**src/rtl/rf_pkg.sv**
```systemverilog
// Shared types and default sizing for the multi-port register file.
package rf_pkg;

  localparam int RF_XLEN_DEF = 32;
  localparam int RF_NREG_DEF = 32;

  typedef enum logic {
    RF_IDLE  = 1'b0,
    RF_CLEAR = 1'b1
  } rf_state_e;

endpackage

```
**src/rtl/rf_read_port.sv**
```systemverilog
// One combinational read mux with optional write-to-read forwarding.
module rf_read_port #(
  parameter int XLEN   = 32,
  parameter int NREG   = 32,
  parameter int BYPASS = 1,
  localparam int AW    = $clog2(NREG)
) (
  input  logic [XLEN-1:0] regs [NREG],
  input  logic [AW-1:0]   raddr,
  input  logic            fwd_en,
  input  logic [AW-1:0]   waddr,
  input  logic [XLEN-1:0] wdata,
  output logic [XLEN-1:0] rdata
);

  logic hit;

  // Register 0 is never forwarded so it always reads as zero.
  assign hit   = (BYPASS != 0) && fwd_en && (waddr == raddr) && (waddr != '0);
  assign rdata = hit ? wdata : regs[raddr];

endmodule

```
**src/rtl/reg_file_mp.sv**
```systemverilog
// Multi-port register file with pending-write scoreboard and sequential full-file clear.
// state    | meaning
// RF_IDLE  | normal operation: writes, reservations and clear requests accepted
// RF_CLEAR | walking cnt from 1 to NREG-1, zeroing one register per cycle
module reg_file_mp
  import rf_pkg::*;
#(
  parameter int XLEN   = RF_XLEN_DEF,
  parameter int NREG   = RF_NREG_DEF,
  parameter int NRD    = 2,
  parameter int BYPASS = 1,
  localparam int AW    = $clog2(NREG)
) (
  input  logic                clk,
  input  logic                rst,
  input  logic                we,
  input  logic [AW-1:0]       waddr,
  input  logic [XLEN-1:0]     wdata,
  output logic                wr_ready,
  input  logic [NRD*AW-1:0]   raddr,
  output logic [NRD*XLEN-1:0] rdata,
  input  logic                rsv_valid,
  input  logic [AW-1:0]       rsv_addr,
  output logic [NREG-1:0]     busy,
  input  logic                clr_req,
  output logic                clr_busy
);

  rf_state_e       state_q, state_d;
  logic [AW-1:0]   cnt_q, cnt_d;
  logic [XLEN-1:0] regs [NREG];
  logic [NREG-1:0] busy_q, busy_d;
  logic [NREG-1:0] wen, clr_sel, rsv_set;
  logic            accept;

  assign clr_busy = (state_q == RF_CLEAR);
  assign wr_ready = ~clr_busy;
  assign accept   = we & wr_ready;
  assign busy     = busy_q;

  // One-hot decodes; bit 0 is masked so register 0 can never be enabled.
  assign wen     = accept ? ((NREG'(1) << waddr) & ~NREG'(1)) : '0;
  assign clr_sel = clr_busy ? (NREG'(1) << cnt_q) : '0;
  assign rsv_set = (rsv_valid && !clr_busy) ? ((NREG'(1) << rsv_addr) & ~NREG'(1)) : '0;

  always_comb begin
    state_d = state_q;
    cnt_d   = cnt_q;
    case (state_q)
      RF_IDLE: begin
        if (clr_req) begin
          state_d = RF_CLEAR;
          cnt_d   = AW'(1);
        end
      end
      RF_CLEAR: begin
        if (cnt_q == AW'(NREG - 1)) begin
          state_d = RF_IDLE;
          cnt_d   = '0;
        end else begin
          cnt_d = cnt_q + AW'(1);
        end
      end
      default: begin
        state_d = RF_IDLE;
        cnt_d   = '0;
      end
    endcase
  end

  always_ff @(posedge clk or posedge rst) begin
    if (rst) begin
      state_q <= RF_IDLE;
      cnt_q   <= '0;
    end else begin
      state_q <= state_d;
      cnt_q   <= cnt_d;
    end
  end

  // Reservation is applied last so it wins over a same-register write.
  always_comb begin
    busy_d    = (busy_q & ~clr_sel & ~wen) | rsv_set;
    busy_d[0] = 1'b0;
  end

  always_ff @(posedge clk or posedge rst) begin
    if (rst) begin
      busy_q <= '0;
    end else begin
      busy_q <= busy_d;
    end
  end

  always_ff @(posedge clk or posedge rst) begin
    if (rst) begin
      for (int i = 0; i < NREG; i++) regs[i] <= '0;
    end else begin
      regs[0] <= '0;
      for (int i = 1; i < NREG; i++) begin
        if (clr_sel[i]) regs[i] <= '0;
        else if (wen[i]) regs[i] <= wdata;
      end
    end
  end

  for (genvar k = 0; k < NRD; k++) begin : g_rd
    rf_read_port #(
      .XLEN  (XLEN),
      .NREG  (NREG),
      .BYPASS(BYPASS)
    ) u_rd (
      .regs  (regs),
      .raddr (raddr[k*AW +: AW]),
      .fwd_en(accept),
      .waddr (waddr),
      .wdata (wdata),
      .rdata (rdata[k*XLEN +: XLEN])
    );
  end

endmodule

```
**config.mk**
```make
export PLATFORM = ihp-sg13g2
export DESIGN_NAME = reg_file_mp
export DESIGN_NICKNAME = d
export VERILOG_FILES = /design/src/rtl/rf_pkg.sv /design/src/rtl/rf_read_port.sv /design/src/rtl/reg_file_mp.sv
export SDC_FILE = /design/constraint.sdc
export NUM_CORES = 2
export LEC_CHECK = 0
export BUFFER_PORTS_ARGS = -buffer_cell sg13g2_buf_2
export CAP_MARGIN = 30
export CORE_MARGIN = 20
export CORE_UTILIZATION = 30
export CTS_BUF_LIST = sg13g2_buf_2
export CTS_CLUSTER_SIZE = 5
export DETAILED_ROUTE_END_ITERATION = 12
export GPL_ROUTABILITY_DRIVEN = 0
export SYNTH_ARGS = -nofsm -noshare
export SYNTH_HDL_FRONTEND = slang
export SYNTH_SLANG_ARGS = --single-unit
export TNS_END_PERCENT = 10
```
**constraint.sdc**
```tcl
create_clock -name clk -period 59.5 [get_ports clk]
set_input_delay 5.95 -clock clk [delete_from_list [all_inputs] [get_ports clk]]
set_output_delay 5.95 -clock clk [all_outputs]
set_load 0.02 [all_outputs]
```
==> results.cfg <==
[status]
status = complete, but fails checks
violations = max-fanout violations

[global_routing]
grt_max_degree = 17
gr-total-overflow = 0
grt_pass1_vias = 50000
antenna_found_initial = 9
grt_pass1_wl_um = 456000
grt_usage = 0.0985

[clock_network]
clkSinkCount = 1029
cts_max_level = 6
post_cts_resized = 0
worstSkewPairLatency_ns = 0.86
cts_root_buffer = buf_2
cts-buffers-inserted = 311
postCtsSetupBuffers = 0
cts_tree = built
clockBufferDepth = 4
clkSlewWorstSetupHoldPaths_ns = 0.06
holdBufCountCts = 0

[worst_setup_path]
worstPathMaxFanout = 8
crit_path_max_incr_delay_ns = 0.35
path_class = in -> out
critPathRequiredTime_ns = 53.55
arrival_ns = 10.03
path_cells = buf_2 > buf_1 > buf_1 > buf_1 > buf_1 > buf_1 > buf_1 > buf_1 > buf_1 > buf_1 > buf_1 > mux4_1 > mux2_1 > a221oi_1 > and2_1 > a22oi_1 > buf_2
startpoint_type = input pin
cp-end-kind = output port
crit_top_cell = buf_1
crit_slowest_cell = buf_1
r2r_cells = 7

[final_layout]
finalCoreUtilization = 0.312
drive_gt1_frac = 0.0805
layoutNonFillerInstCount = 6564
finalNetCount = 6491
syn_to_final_growth_pct = 3.23
design_area_mm2 = 0.112

[drt]
drtPass1Iterations = 7
drtIter0Drc = 4858
wl_um = 329000
drc = 0
via_count = 50900
viasPerCell = 7.75
metal4_length_um = 23200
wl_metal3_um = 161000
drt-metal2-wl_um = 142000
final_antenna_net_count = 0
wl_per_cell_um = 50.1

[synth]
synth.distinct_cells = 39
syn_area_per_cell_um2 = 19.0
synth_top_cell_by_area = dfrbpq_1
ys.flop_type = dfrbpq_1
synth_common_cells = 1,029 x dfrbpq_1, 615 x inv_1, 613 x nand2_1
synth_comb_area_leader = multiplexers
yosys_warnings = 1
synth_xor_area_frac = 0.00174
yosys.area_share.simple = 0.110
syn-num-nets = 5788
synth.most_common_cell = dfrbpq_1
synthMuxAreaShare = 0.183
synth_cells = 5731
netlist.area_leader.share = 0.464
synthTopCellsByArea = dfrbpq_1 46%, mux4_1 15%, a21o_1 5.3%
ys_ff_latch = 1029
yosysSeqAreaShare = 0.464
synth-compound-area-share = 0.137
syn_area_mm2 = 0.109

[timing]
setup_ws_ns = 43.52
post-route-period-util = 0.269
setup_viol = 0
fin_setup_tns_ns = 0
drv_fanout = 1
finClkSkew_ns = 0.0651
rsz0062_at_grt = no
drv_slew = 0
tightestPinTransition_ns = 1.04
hold_viol = 0
hold_ws_ns = 0.306
max_freq_ghz = 0.0626
fin_crit_ns = 15.98
relSlewSlack = 0.585

[floorplanning]
die_area_mm2 = 0.412
ios = 155
std_cell_rows = 158
fp.dieW_um = 642
core_area_mm2 = 0.359
die_h_um = 642
nWellTaps = 0
initial_core_util = 0.303

[power_and_ir_drop]
pwr-share-seq = 0.634
leakage_nw = 15900
internal_power_mw = 1.48
ir_worst_vdd_mv = 0.925
power.density_mw_per_mm2 = 17.8
swShare = 0.251
pwr-share-clk = 0.163
power_frac_comb = 0.203
p_sw_mw = 0.502
finalPower_mw = 2.00

[place]
hpwl_um = 254000
place_inst = 6121
port_buffers = 153
pre_cts_slack_ns = 43.64
place_area_mm2 = 0.109

[min_path]
min_path_type = reg -> reg
whs_path_depth = 2

[job]
drv_cap = 0
[cell type report]
cell class,instances,area (µm²)
Timing Repair Buffer,1049,7890
Clock inverter,103,572
Fill cell,23300,247000
Multi-Input combinational cell,3422,46900
Sequential cell,1029,50400
Tie cell,1,7.26
Clock buffer,337,3060
Antenna cell,3,16.3
Inverter,620,3380
[placed cells by master (no fill, tap or decap), types with 2 or more instances in the layout]
master | Yosys | final
dfrbpq_1 | 1029 | 1029
buf_1 | 196 | 896
inv_1 | 615 | 714
nand2_1 | 613 | 613
o21ai_1 | 553 | 553
buf_2 | 220 | 490
a21o_1 | 450 | 450
mux4_1 | 432 | 432
nor3_1 | 380 | 380
a22oi_1 | 223 | 223
mux2_1 | 190 | 190
and2_1 | 98 | 98
a21oi_1 | 71 | 71
a221oi_1 | 67 | 67
nor2_1 | 65 | 65
nand2b_1 | 63 | 63
nor2b_1 | 51 | 51
or2_1 | 25 | 25
nand4_1 | 23 | 23
nand3_1 | 23 | 23
and4_1 | 18 | 18
nor2_2 | 14 | 14
nor4_1 | 10 | 10
or4_1 | 9 | 9
xor2_1 | 9 | 9
inv_2 | 5 | 8
nand3b_1 | 7 | 7
or3_1 | 7 | 7
a21oi_2 | 7 | 7
xnor2_1 | 4 | 4
antennanp | 0 | 3
and3_2 | 3 | 3
nor4_2 | 2 | 2
nor3_2 | 2 | 2
and3_1 | 2 | 2
[power groups by stage]
stage	clock network, mW	logic (mW)	registers, mW
floorplan	0	0.301	1.31
finish	0.325	0.407	1.27
detailed placement	0	0.397	1.28
global route	0.334	0.433	1.28
CTS	0.300	0.400	1.26
global placement	0	0.391	1.27
[registers in the layout (all words and copies together) (netlist names)]
name and count:
regs 992, busy 31, clr_busy 1, cnt_q 5
[path summary, 6_finish.rpt]
path | slack (ns) | end | startpoint
min in group asynchronous | 5.51 | busy[19]$_DFF_PP0_ | rst
max in group asynchronous | 50.91 | regs[467]$_DFFE_PP0P_ | rst
worst max register to register | 56.49 | regs[8]$_DFFE_PP0P_ | clr_busy$_DFF_PP0_
worst max-delay path | 43.52 | rdata[39] | raddr[7]
worst min register to register | 0.31 | busy[24]$_DFF_PP0_ | busy[24]$_DFF_PP0_
worst min-delay path | 0.31 | busy[24]$_DFF_PP0_ | busy[24]$_DFF_PP0_
[logic make-up after synthesis]
| group | count (synthesis) |
|---|---|
| simple gates | 1416 |
| flops | 1029 |
| buf+inv | 1279 |
| other cells | 1 |
| mux | 622 |
| compound gates | 1371 |
| xor+xnor | 13 |
[worst max-delay path, delay by kind of cell]
kind            cells  cell delay (ns)
simple gates        1             0.14
buf+inv            12             3.17
mux                 2             0.43
compound gates      2             0.30
[layer usage]
| metal | share of wire | global-route usage | vias up |
|---|---|---|---|
| Metal1 | - | - | 22800 |
| Metal2 | 0.43 | 0.212 | 25100 |
| Metal3 | 0.49 | 0.176 | 2772 |
| Metal4 | 0.070 | 0.00723 | 211 |
| Metal5 | 0.0087 | 0.00139 | - |
(Power assumes the default switching activity.)
